File: src/rtl/reg_write_arbiter_if.sv
// Register-file write-port arbitration bus: WB and AUX requests, the AUX
// reservation strobe, the busy scoreboard and the shared write port.
interface reg_write_arbiter_if #(
    parameter int unsigned NUM_REGS = 11
) ();
    logic                wbValid;
    logic [3:0]          wbIndex;
    logic [15:0]         wbData;
    logic                auxValid;
    logic [3:0]          auxIndex;
    logic [15:0]         auxData;
    logic                auxReady;
    logic                reserveValid;
    logic [3:0]          reserveIndex;
    logic [NUM_REGS-1:0] busy;
    logic                wbStall;
    logic                rfWriteEnable;
    logic [3:0]          rfWriteIndex;
    logic [15:0]         rfDataToWrite;

    // Requesters / register file side
    modport master (
        output wbValid, wbIndex, wbData,
        output auxValid, auxIndex, auxData,
        output reserveValid, reserveIndex,
        input  auxReady, busy, wbStall,
        input  rfWriteEnable, rfWriteIndex, rfDataToWrite
    );

    // Arbiter side
    modport slave (
        input  wbValid, wbIndex, wbData,
        input  auxValid, auxIndex, auxData,
        input  reserveValid, reserveIndex,
        output auxReady, busy, wbStall,
        output rfWriteEnable, rfWriteIndex, rfDataToWrite
    );
endinterface

File: src/rtl/reg_write_arbiter.sv
// Shares the register file's single write port between the write-back stage
// (normally preferred) and a multi-cycle AUX unit. After STARVE_LIMIT
// consecutive AUX losses, one cycle is forced to AUX by stalling WB. A busy
// scoreboard marks registers with outstanding AUX writes for decode interlock.
module reg_write_arbiter #(
    parameter int unsigned STARVE_LIMIT = 4,
    parameter int unsigned NUM_REGS     = 11
) (
    input logic                 clk,
    input logic                 rst,
    reg_write_arbiter_if.slave  io_arb
);

    typedef enum logic {
        ST_ARB   = 1'b0,
        ST_FORCE = 1'b1
    } state_t;

    localparam logic [2:0] LP_LOSS_MAX = 3'(STARVE_LIMIT - 1);
    localparam logic [4:0] LP_NUM_REGS = 5'(NUM_REGS);

    state_t              r_state;
    logic [2:0]          r_lossCount;
    logic                r_wbStall;
    logic [NUM_REGS-1:0] r_busy;

    logic                w_auxReady;
    logic                w_grantWb;
    logic                w_grantAux;
    logic                w_loss;
    logic                w_wbInRange;
    logic                w_auxInRange;
    logic                w_resInRange;
    logic                w_auxXfer;
    logic                w_rfWe;
    logic [3:0]          w_rfIdx;
    logic [15:0]         w_rfData;
    logic [NUM_REGS-1:0] w_busyNext;

    assign w_wbInRange  = ({1'b0, io_arb.wbIndex}      < LP_NUM_REGS);
    assign w_auxInRange = ({1'b0, io_arb.auxIndex}     < LP_NUM_REGS);
    assign w_resInRange = ({1'b0, io_arb.reserveIndex} < LP_NUM_REGS);

    // A loss only counts in ARB; FORCE grants AUX unconditionally.
    assign w_loss    = (r_state == ST_ARB) && io_arb.auxValid && io_arb.wbValid;
    assign w_auxXfer = io_arb.auxValid && w_auxReady;

    // Grant decision; everything is held off while reset is asserted.
    always_comb begin
        w_auxReady = 1'b0;
        w_grantWb  = 1'b0;
        w_grantAux = 1'b0;
        if (rst) begin
            if (r_state == ST_FORCE) begin
                w_auxReady = 1'b1;
                w_grantAux = io_arb.auxValid;
            end else begin
                w_auxReady = !io_arb.wbValid;
                w_grantWb  = io_arb.wbValid;
                w_grantAux = !io_arb.wbValid && io_arb.auxValid;
            end
        end
    end

    // Drive the write port from the grant; out-of-range indices are granted
    // (handshake completes) but never reach the register file.
    always_comb begin
        w_rfWe   = 1'b1;
        w_rfIdx  = '0;
        w_rfData = '0;
        if (w_grantWb && w_wbInRange) begin
            w_rfWe   = 1'b0;
            w_rfIdx  = io_arb.wbIndex;
            w_rfData = io_arb.wbData;
        end else if (w_grantAux && w_auxInRange) begin
            w_rfWe   = 1'b0;
            w_rfIdx  = io_arb.auxIndex;
            w_rfData = io_arb.auxData;
        end
    end

    // Starvation FSM: count consecutive AUX losses, force one AUX cycle.
    always_ff @(posedge clk) begin
        if (!rst) begin
            r_state     <= ST_ARB;
            r_lossCount <= '0;
            r_wbStall   <= 1'b0;
        end else begin
            case (r_state)
                ST_ARB: begin
                    if (w_loss) begin
                        if (r_lossCount == LP_LOSS_MAX) begin
                            r_state     <= ST_FORCE;
                            r_lossCount <= '0;
                            r_wbStall   <= 1'b1;
                        end else begin
                            r_lossCount <= r_lossCount + 3'd1;
                        end
                    end else begin
                        r_lossCount <= '0;
                    end
                end
                ST_FORCE: begin
                    r_state     <= ST_ARB;
                    r_lossCount <= '0;
                    r_wbStall   <= 1'b0;
                end
                default: begin
                    r_state     <= ST_ARB;
                    r_lossCount <= '0;
                    r_wbStall   <= 1'b0;
                end
            endcase
        end
    end

    // Next busy vector: clear on AUX transfer, then set on reserve so a
    // same-cycle set and clear of one register leaves it busy.
    always_comb begin
        w_busyNext = r_busy;
        for (int unsigned i = 0; i < NUM_REGS; i++) begin
            if (w_auxXfer && w_auxInRange && (io_arb.auxIndex == 4'(i))) begin
                w_busyNext[i] = 1'b0;
            end
            if (io_arb.reserveValid && w_resInRange && (io_arb.reserveIndex == 4'(i))) begin
                w_busyNext[i] = 1'b1;
            end
        end
    end

    // Busy scoreboard register.
    always_ff @(posedge clk) begin
        if (!rst) begin
            r_busy <= '0;
        end else begin
            r_busy <= w_busyNext;
        end
    end

    assign io_arb.auxReady      = w_auxReady;
    assign io_arb.wbStall       = r_wbStall && rst;
    assign io_arb.busy          = r_busy;
    assign io_arb.rfWriteEnable = w_rfWe;
    assign io_arb.rfWriteIndex  = w_rfIdx;
    assign io_arb.rfDataToWrite = w_rfData;

endmodule

File: src/flat_wrapper.sv
// flat-port wrapper written by rule: the top's interface ports become plain ports
module reg_write_arbiter_flat 
#(
    parameter int unsigned STARVE_LIMIT = 4,
    parameter int unsigned NUM_REGS     = 11
)
  (clk, rst, io_arb_wbValid, io_arb_wbIndex, io_arb_wbData, io_arb_auxValid, io_arb_auxIndex, io_arb_auxData, io_arb_reserveValid, io_arb_reserveIndex, io_arb_auxReady, io_arb_busy, io_arb_wbStall, io_arb_rfWriteEnable, io_arb_rfWriteIndex, io_arb_rfDataToWrite);
  reg_write_arbiter_if #(.NUM_REGS(NUM_REGS)) io_arb_i ();
  input logic clk;
  input logic rst;
  input wire logic [$bits(io_arb_i.wbValid)-1:0] io_arb_wbValid;
  input wire logic [$bits(io_arb_i.wbIndex)-1:0] io_arb_wbIndex;
  input wire logic [$bits(io_arb_i.wbData)-1:0] io_arb_wbData;
  input wire logic [$bits(io_arb_i.auxValid)-1:0] io_arb_auxValid;
  input wire logic [$bits(io_arb_i.auxIndex)-1:0] io_arb_auxIndex;
  input wire logic [$bits(io_arb_i.auxData)-1:0] io_arb_auxData;
  input wire logic [$bits(io_arb_i.reserveValid)-1:0] io_arb_reserveValid;
  input wire logic [$bits(io_arb_i.reserveIndex)-1:0] io_arb_reserveIndex;
  output wire logic [$bits(io_arb_i.auxReady)-1:0] io_arb_auxReady;
  output wire logic [$bits(io_arb_i.busy)-1:0] io_arb_busy;
  output wire logic [$bits(io_arb_i.wbStall)-1:0] io_arb_wbStall;
  output wire logic [$bits(io_arb_i.rfWriteEnable)-1:0] io_arb_rfWriteEnable;
  output wire logic [$bits(io_arb_i.rfWriteIndex)-1:0] io_arb_rfWriteIndex;
  output wire logic [$bits(io_arb_i.rfDataToWrite)-1:0] io_arb_rfDataToWrite;
  assign io_arb_i.wbValid = io_arb_wbValid;
  assign io_arb_i.wbIndex = io_arb_wbIndex;
  assign io_arb_i.wbData = io_arb_wbData;
  assign io_arb_i.auxValid = io_arb_auxValid;
  assign io_arb_i.auxIndex = io_arb_auxIndex;
  assign io_arb_i.auxData = io_arb_auxData;
  assign io_arb_i.reserveValid = io_arb_reserveValid;
  assign io_arb_i.reserveIndex = io_arb_reserveIndex;
  assign io_arb_auxReady = io_arb_i.auxReady;
  assign io_arb_busy = io_arb_i.busy;
  assign io_arb_wbStall = io_arb_i.wbStall;
  assign io_arb_rfWriteEnable = io_arb_i.rfWriteEnable;
  assign io_arb_rfWriteIndex = io_arb_i.rfWriteIndex;
  assign io_arb_rfDataToWrite = io_arb_i.rfDataToWrite;
  reg_write_arbiter #(.STARVE_LIMIT(STARVE_LIMIT), .NUM_REGS(NUM_REGS)) u_core (.clk(clk), .rst(rst), .io_arb(io_arb_i));
endmodule
File: config.mk
export PLATFORM = ihp-sg13g2
export DESIGN_NAME = reg_write_arbiter_flat
export DESIGN_NICKNAME = d
export VERILOG_FILES = /design/src/rtl/reg_write_arbiter_if.sv /design/src/rtl/reg_write_arbiter.sv /design/src/flat_wrapper.sv
export SDC_FILE = /design/constraint.sdc
export NUM_CORES = 1
export LEC_CHECK = 0
export ABC_AREA = 1
export BUFFER_PORTS_ARGS = -buffer_cell sg13g2_buf_1
export CAP_MARGIN = 5
export CORE_MARGIN = 35
export CORE_UTILIZATION = 40
export CTS_CLUSTER_SIZE = 6
export DETAILED_ROUTE_END_ITERATION = 6
export PLACE_DENSITY_LB_ADDON = 0.15
export REMOVE_ABC_BUFFERS = 1
export SLEW_MARGIN = 20
export SYNTH_ARGS = -nofsm -noshare
export SYNTH_HDL_FRONTEND = slang
export SYNTH_SLANG_ARGS = --single-unit
File: constraint.sdc
create_clock -name clk -period 1.26 [get_ports clk]
set_input_delay 0.126 -clock clk [delete_from_list [all_inputs] [get_ports clk]]
set_output_delay 0.126 -clock clk [all_outputs]
set_load 0.03 [all_outputs]
## Word-level counts from Yosys, hierarchy flattened

Cells that the tools add are included.

| cells by class | value |
|---|---|
| add/subtract/negate cells | 1 |
| magnitude comparators | 3 |
| eq/ne operators | 23 |
| muxes and demuxes | 43 |
| bitwise operators | 1 |
| reductions and logical operators | 46 |

Operator list:

| kind | number |
|---|---|
| two-way mux 1 bit | 34 |
| == test 4 x 3 -> 1 bit, second input constant | 8 |
| two-way mux 16 bit | 2 |
| logical AND 1 bit | 31 |
| == test 4 bit, second input constant | 6 |
| nonzero test 2 bit | 11 |
| == test 4 x 2 -> 1 bit, second input constant | 4 |
| less-than comparator 4 bit, second input constant | 3 |
| == test 4 x 1 -> 1 bit, second input constant | 2 |
| logical NOT 4 bit | 2 |
| two-way mux 4 bit | 2 |
| two-way mux 3 bit | 2 |
| one-hot mux 3 bit (2 select lines) | 1 |
| one-hot mux 1 bit (2 select lines) | 2 |
| adder 3 x 1 -> 3 bit, second input constant | 1 |
| == test 3 x 2 -> 1 bit, second input constant | 1 |
| != test 2 x 1 -> 1 bit, second input constant | 1 |
| != test 2 bit, second input constant | 1 |
| AND reduction 2 bit | 1 |
| logical NOT 1 bit | 1 |
| NOT 1 bit | 1 |

| word-level totals | value |
|---|---|
| register bits after elaboration | 16 |
| input bits | 49 |
| output and inout port bits | 34 |
| word-level logic and storage cells | 131 |

## Depth between registers and ports, before layout

Gate-level depths: netlist of the first run.

| logic depth | value |
|---|---|
| depth after elaboration | 8 |
| depth in mapped cells | 8 |
| depth with buffers taken out | 7 |

## Worst setup path before layout of the first run

No wires, ideal clock.

| path | value |
|---|---|
| path kind | reg2out |
| start point | register u_core.r_state |
| end point | output io_arb_rfDataToWrite[0] |
| arrival | 838 ps |
| data required time | 1,134 ps |
| path slack | 296 ps |
| cell stages (with the launch flop) | 7 |
| path buffers | 1 |
| cell sequence | dfrbpq_1 inv_2 nand2_1 nor2_1 nand2_1 buf_2 o21ai_1 |

| on the way | value |
|---|---|
| word-level cells in the longest chain between the ends | 5 |
| elaborated cells on any way between the ends | 8 |
| classes of those cells | 6 x mux; 2 x reduce/logical |

Ends and longest elaborated chain:

| element | RTL line | RTL |
|---|---|---|
| start, declared | reg_write_arbiter.sv:22 | `state_t r_state;` |
| start signal, assigned | reg_write_arbiter.sv:85 | `r_state <= ST_ARB;` |
| start signal, assigned | reg_write_arbiter.sv:93 | `r_state <= ST_FORCE;` |
| start signal, assigned | reg_write_arbiter.sv:104 | `r_state <= ST_ARB;` |
| two-way mux 1 bit | reg_write_arbiter.sv:54 | `if (r_state == ST_FORCE) begin` |
| two-way mux 1 bit | reg_write_arbiter.sv:53 | `if (rst) begin` |
| logical AND 1 bit | reg_write_arbiter.sv:75 | `end else if (w_grantAux && w_auxInRange) begin` |
| two-way mux 16 bit | reg_write_arbiter.sv:75 |  |
| two-way mux 16 bit (*) | reg_write_arbiter.sv:71 | `if (w_grantWb && w_wbInRange) begin` |
| end, declared | flat_wrapper.sv:24 | `output wire logic [$bits(io_arb_i.rfDataToWrite)-1:0] io_arb_rfDataToWrite;` |

Mark *: on every way between the ends. The rest lies on a longest branch, timed or not.

## Final worst setup path of the first run

| path | value |
|---|---|
| start point | register u_core.r_state |
| end point | output io_arb_rfDataToWrite[4] |

The elaborated chain is that of the path after synthesis.

==> results of run 1 <==
## logic make-up (layout without fill, tap and decap cells)
| family | count (synthesis) | in the layout |
|---|---|---|
| DFF | 16 | 16 |
| buffers and inverters | 39 | 140 |
| and+or+nand+nor | 74 | 74 |
| AOI/OAI and AO/OA | 37 | 37 |
| other | 1 | 16 |
## worst min-delay path by stage
| stage | from | to | slack, ns | depth (start not counted) |
|---|---|---|---|---|
| after global placement | u_core.r_lossCount[2] | u_core.r_state | 0.26 | 1 |
| after floorplan | io_arb_auxValid | u_core.r_lossCount[0] | 0.22 | 2 |
| after detailed placement | u_core.r_lossCount[2] | u_core.r_state | 0.26 | 1 |
| after CTS | io_arb_auxValid | u_core.r_lossCount[0] | 0.15 | 3 |
| after global routing | io_arb_auxValid | u_core.r_lossCount[1] | 0.16 | 3 |
| final | io_arb_auxValid | u_core.r_lossCount[2] | 0.15 | 3 |
## metrics by stage
step	utilization [%]	setup slack [ns]
after floorplan	-	0.0288
after global placement	60.2	0.133
after detailed placement	60.2	0.0840
after CTS	62.3	0.000711
after global routing	66.5	-0.0817
final	66.5	0.0135
## state kept, by name (all words and copies together) (netlist names)
signal and count:
u_core.io_arb.busy 11, u_core.r_state 1, u_core.r_lossCount 3, u_core.r_wbStall 1
## where the power goes
group          internal [W]  switching (W)
registers          0.000698     0.00000255
clock network      0.000145       0.000115
logic             0.0000783       0.000141
## cells in the final DEF, fill, tap and decap left out
cell type,Yosys,layout
a21o_1,1,1
a21oi_1,13,13
nor3_1,3,3
buf_8,2,4
inv_1,32,32
nand3_1,13,13
nand2_2,0,13
nor2_1,9,8
nand4_1,9,9
and3_1,1,1
nor2b_1,1,1
nand2b_1,1,1
dfrbpq_2,0,1
buf_2,3,19
buf_4,0,7
tiehi,1,16
nand2_1,36,23
inv_4,0,1
o21ai_1,23,23
buf_1,1,77
nor2_2,1,2
dfrbpq_1,16,15
## cells in the mapped netlist
cell type,number,area (sq um)
a21oi_1,13,118
inv_2,1,7.26
nand2_1,36,261
nand2b_1,1,9.07
buf_1,1,7.26
nor3_1,3,27.2
nand4_1,9,98.0
buf_2,3,27.2
o21ai_1,23,209
nand3_1,13,118
tiehi,1,7.26
nor2_1,9,65.3
nor2_2,1,10.9
a21o_1,1,12.7
dfrbpq_1,16,784
inv_1,32,174
and3_1,1,12.7
buf_8,2,47.2
nor2b_1,1,9.07
## layout make-up
type                       instances  area share [%]
inverter                          33            6.14
clock buffer                       5            2.41
multi-input combinational        111            33.2
timing repair buffer             102            28.3
sequential                        16            26.1
tie                               16            3.85
## per-layer routing
metal	part of all wire [%]	track usage (%)
Metal2	40	8.38
Metal3	59	10.2
Metal4	0.45	0
Metal5	0	0
## worst min-delay path: stages
cell and delay, ns:
buf_1 0.07, nand3_1 0.06, nor2b_1 0.04
## what timing repair did
| item | 4_1_cts | 5_1_grt |
|---|---|---|
| gates cloned | 0 | 0 |
| setup endpoints to repair | 18 | 23 |
| gates resized for setup | 5 | 43 |
| pin swaps | 1 | 2 |
| setup buffers | 2 | 4 |
==> results.sh, run 1 <==
export IMPL_diodes=0
export IMPL_grt_overflow_total=0
export IMPL_fin_crit_ns=1.25
export IMPL_wl_metal3_um=4330
export IMPL_fill_cells=265
export IMPL_setup_worst_path_end="io_arb_rfDataToWrite[4]"
export IMPL_status="finished clean"
export IMPL_nNetsFinal=334
export IMPL_tns_ns=0
export IMPL_cts_tree="done"
export IMPL_clock_latency_ns=0.18
export IMPL_power_density_mw_per_mm2=391
export IMPL_core_area_sq_mm=0.00453
export IMPL_dieWidth_um=141
export IMPL_path_buf_inv=3
export IMPL_crit_slowest_cell="dfrbpq_2"
export IMPL_wl_metal2_um=2940
export IMPL_synth_compound_area_share_pct=16.9
export IMPL_crit_fanout=7
export IMPL_placed_cell_area_sq_mm=0.00273
export IMPL_reg2reg_slack_ns=0.08
export IMPL_io_pin_count=83
export IMPL_required_ns=1.13
export IMPL_cts_buffers=5
export IMPL_die_h_um=141
export IMPL_worstPathArrival_ns=1.12
export IMPL_hold_slack_ns=0.149
export IMPL_clockBufferDepth=2
export IMPL_cap_violations=0
export IMPL_worstReg2RegStart="u_core.r_state"
export IMPL_cts_sinks=16
export IMPL_synth_comb_area_leader="simple AND/OR/NAND/NOR gates"
export IMPL_reg2regPathDepth=10
export IMPL_cp_end_kind="output pin"
export IMPL_route_detailed_wl_per_inst_um=25.8
export IMPL_timing_rr_end="u_core.io_arb.busy[6]"
export IMPL_stdcell_count=283
export IMPL_grt_pass1_vias=1429
export IMPL_area_delta_synth_final_pct=50.4
export IMPL_rsz0062_at_grt="true"
export IMPL_slew_headroom_pct=90.9
export IMPL_hold_viol_final=0
export IMPL_ys_warn_count=1
export IMPL_drv_fanout=0
export IMPL_syn_instance_count=167
export IMPL_gp_congestion=0.596
export IMPL_ys_types=19
export IMPL_fmax_mhz=802
export IMPL_p_total_w=0.00118
export IMPL_seq_area_sq_um=786
export IMPL_grt_use_total_pct=4.71
export IMPL_muxShareOfSynthArea_pct=0
export IMPL_vias=1387
export IMPL_antenna_found_initial=0
export IMPL_synth_area_sq_mm=0.00200
export IMPL_dp_cells=272
export IMPL_syn_avg_cell_area_sq_um=12.0
export IMPL_start_kind="flop"
export IMPL_numPortBuffers=82
export IMPL_crit_start="u_core.r_state"
export IMPL_num_tap_cells=0
export IMPL_htreeDepth=2
export IMPL_min_path_type="in -> reg"
export IMPL_ys_ff_latch=16
export IMPL_drc=0
export IMPL_post_route_period_util_pct=98.9
export IMPL_grt_pass1_wl_um=9900
export IMPL_fin_area_sq_mm=0.00302
export IMPL_dp_hpwl_um=6270
export IMPL_worst_path_stages=8
export IMPL_initial_core_util_pct=44.2
export IMPL_grt_max_degree=9
export IMPL_drive_gt1_share_pct=16.6
export IMPL_die_area_sq_mm=0.0198
export IMPL_crit_chain="inv_4, nand2_2, nand3_1, nor2_2, buf_8, nand2_2, o21ai_1, buf_2"
export IMPL_multi_input_comb_area_sq_mm=0.00100
export IMPL_drt_iter0_drc=89
export IMPL_firstDrtPassIters=4
export IMPL_clockRootBuffer="buf_4"
export IMPL_crit_top_cell="nand2_2"
export IMPL_slew_viol_final=0
export IMPL_setup_viol=0
export IMPL_yosysSeqAreaShare_pct=39.1
export IMPL_synth_xor_area_share_pct=0
export IMPL_hold_buffers=0
export IMPL_finClkSkew_ns=0.00335
export IMPL_peakVddDrop_v=0.00554
export IMPL_ant_nets=0
export IMPL_slowest_delay_ns=0.20
export IMPL_worst_slew_pin_slew_ns=0.228
export IMPL_routed_wirelength_um=7300
export IMPL_synth_simple_area_share_pct=30.5
export IMPL_critPathTopFamily="simple AND/OR/NAND/NOR gates"
export IMPL_p_leak_nw=104
export IMPL_rows=17
export IMPL_avgViaCountPerCell=4.90
export IMPL_path_class="reg -> out"
export IMPL_wl_metal4_um=33
export IMPL_path_clk_slew_ns=0.04
Power figures use the tool's default switching activity.
==> run 2, diff against run 1 <==
--- a/config.mk
+++ b/config.mk
@@ -9,7 +9,7 @@
 export BUFFER_PORTS_ARGS = -buffer_cell sg13g2_buf_1
 export CAP_MARGIN = 5
 export CORE_MARGIN = 35
-export CORE_UTILIZATION = 40
+export CORE_UTILIZATION = 45
 export CTS_CLUSTER_SIZE = 6
 export DETAILED_ROUTE_END_ITERATION = 6
 export PLACE_DENSITY_LB_ADDON = 0.15
==> results.sh, run 2 (synthesized netlist as in run 1, its figures left out) <==
export IMPL_status="finished clean"
export IMPL_grt_overflow_total=0
export IMPL_setup_viol=0
export IMPL_path_buf_inv=3
export IMPL_crit_slowest_cell="dfrbpq_2"
export IMPL_top_usage_layer="Metal2"
export IMPL_avgViaCountPerCell=5.05
export IMPL_fin_crit_ns=1.23
export IMPL_finClkSkew_ns=0.00233
export IMPL_slowest_delay_ns=0.19
export IMPL_die_h_um=137
export IMPL_drive_gt1_share_pct=18.9
export IMPL_final_common_cell="buf_1"
export IMPL_drc=0
export IMPL_cp_end_kind="output pin"
export IMPL_cts_buffers=5
export IMPL_ant_nets=0
export IMPL_fin_area_sq_mm=0.00298
export IMPL_grt_max_degree=9
export IMPL_hold_buffers=0
export IMPL_route_detailed_wl_per_inst_um=26.1
export IMPL_layout_common_cells="buf_1, inv_1, buf_2"
export IMPL_grt_use_metal3_pct=8.46
export IMPL_crit_start="u_core.r_state"
export IMPL_worstReg2RegStart="u_core.r_state"
export IMPL_dp_cells=269
export IMPL_power_density_mw_per_mm2=369
export IMPL_initial_core_util_pct=50.0
export IMPL_numPortBuffers=82
export IMPL_nNetsFinal=331
export IMPL_gr_usage_metal2_pct=12.6
export IMPL_die_area_sq_mm=0.0187
export IMPL_fmax_mhz=810
export IMPL_core_area_sq_mm=0.00401
export IMPL_cts_sinks=16
export IMPL_gp_congestion=0.618
export IMPL_hold_slack_ns=0.137
export IMPL_slew_headroom_pct=91.2
export IMPL_worst_slew_pin_slew_ns=0.221
export IMPL_antenna_found_initial=0
export IMPL_globalRoutemetal4Util_pct=0
export IMPL_stdcell_count=280
export IMPL_drt_iter0_drc=62
export IMPL_cap_violations=0
export IMPL_rsz0062_at_grt="true"
export IMPL_clock_latency_ns=0.19
export IMPL_critPathTopFamily="simple AND/OR/NAND/NOR gates"
export IMPL_peakVddDrop_v=0.00771
export IMPL_rows=16
export IMPL_dieWidth_um=137
export IMPL_worstPathArrival_ns=1.11
export IMPL_placed_cell_area_sq_mm=0.00271
export IMPL_io_pin_count=83
export IMPL_vias=1413
export IMPL_grt_pass1_vias=1384
export IMPL_required_ns=1.13
export IMPL_clockBufferDepth=2
export IMPL_firstDrtPassIters=4
export IMPL_slew_viol_final=0
export IMPL_path_clk_slew_ns=0.04
export IMPL_crit_chain="inv_2, nand2_2, nand3_1, nor2_2, buf_8, nand2_1, o21ai_1, buf_2"
export IMPL_dp_hpwl_um=6320
export IMPL_crit_fanout=8
export IMPL_routed_wirelength_um=7310
export IMPL_min_path_type="in -> reg"
export IMPL_tns_ns=0
export IMPL_grt_use_total_pct=5.16
export IMPL_hold_viol_final=0
export IMPL_p_total_w=0.00110
export IMPL_cts_tree="done"
export IMPL_p_leak_nw=73.7
export IMPL_path_class="reg -> out"
export IMPL_start_kind="flop"
export IMPL_largest_register_ffs=11
export IMPL_post_route_period_util_pct=98.0
export IMPL_grt_pass1_wl_um=9970
export IMPL_min_delay_start="io_arb_auxValid"
export IMPL_area_delta_synth_final_pct=48.9
export IMPL_htreeDepth=2
export IMPL_clockRootBuffer="buf_2"
export IMPL_diodes=0
export IMPL_drv_fanout=0
export IMPL_num_tap_cells=0
[run 2: cell types whose count changed in the layout (fill, tap and decap cells not counted), moves of 4 or more]
cell and change:
buf_2 +7, buf_1 -6, buf_4 -4, nand2_1 -4, nand2_2 +4
[run 2: tightest hold or removal path: stages]
cell and delay, ns:
buf_1 0.07, nand2_1 0.06, nor2_1 0.04
[run 2: stage by stage]
| step | setup WS, ns | utilization [%] |
|---|---|---|
| 2_1_floorplan | 0.0288 | - |
| 3_3_place_gp | 0.124 | 67.6 |
| 3_5_place_dp | 0.0807 | 67.6 |
| 4_1_cts | 0.000100 | 69.9 |
| 5_1_grt | -0.0737 | 74.5 |
| 6_report | 0.0252 | 74.5 |
[run 2: per-layer routing]
layer   vias up  part of all wire [%]  wire length (um)
Metal4        0                   1.1                83
Metal3       25                    46              3350
Metal1      762                     -                 -
Metal5        -                     0                 0
Metal2      626                    53              3880
[run 2: cell type report]
| type | count | area (sq um) |
|---|---|---|
| multi-input cells | 111 | 1010 |
| repair buffers | 99 | 844 |
| clock buffers | 5 | 45.4 |
| fillers | 229 | 1020 |
| inverters | 33 | 181 |
| tie cells | 16 | 116 |
| flip-flops and latches | 16 | 786 |
[run 2: where the power goes]
| group | switching [W] | internal [W] |
|---|---|---|
| Combinational | 0.000141 | 0.0000786 |
| Sequential | 0.00000269 | 0.000696 |
| Clock | 0.000106 | 0.0000782 |
[run 2: what timing repair did]
item,in CTS,in global routing
resized for setup,18,37
setup buffers,2,4
pin swaps,1,1
endpoints found under the setup margin,19,29
[run 2: final timing paths]
path | depth (start not counted) | slack (ns) | to
hold / removal | 3 | 0.14 | u_core.r_lossCount[0]
setup / recovery | 8 | 0.03 | io_arb_rfDataToWrite[6]
hold reg to reg | 1 | 0.27 | u_core.r_lossCount[0]
setup reg to reg | 10 | 0.11 | u_core.io_arb.busy[9]
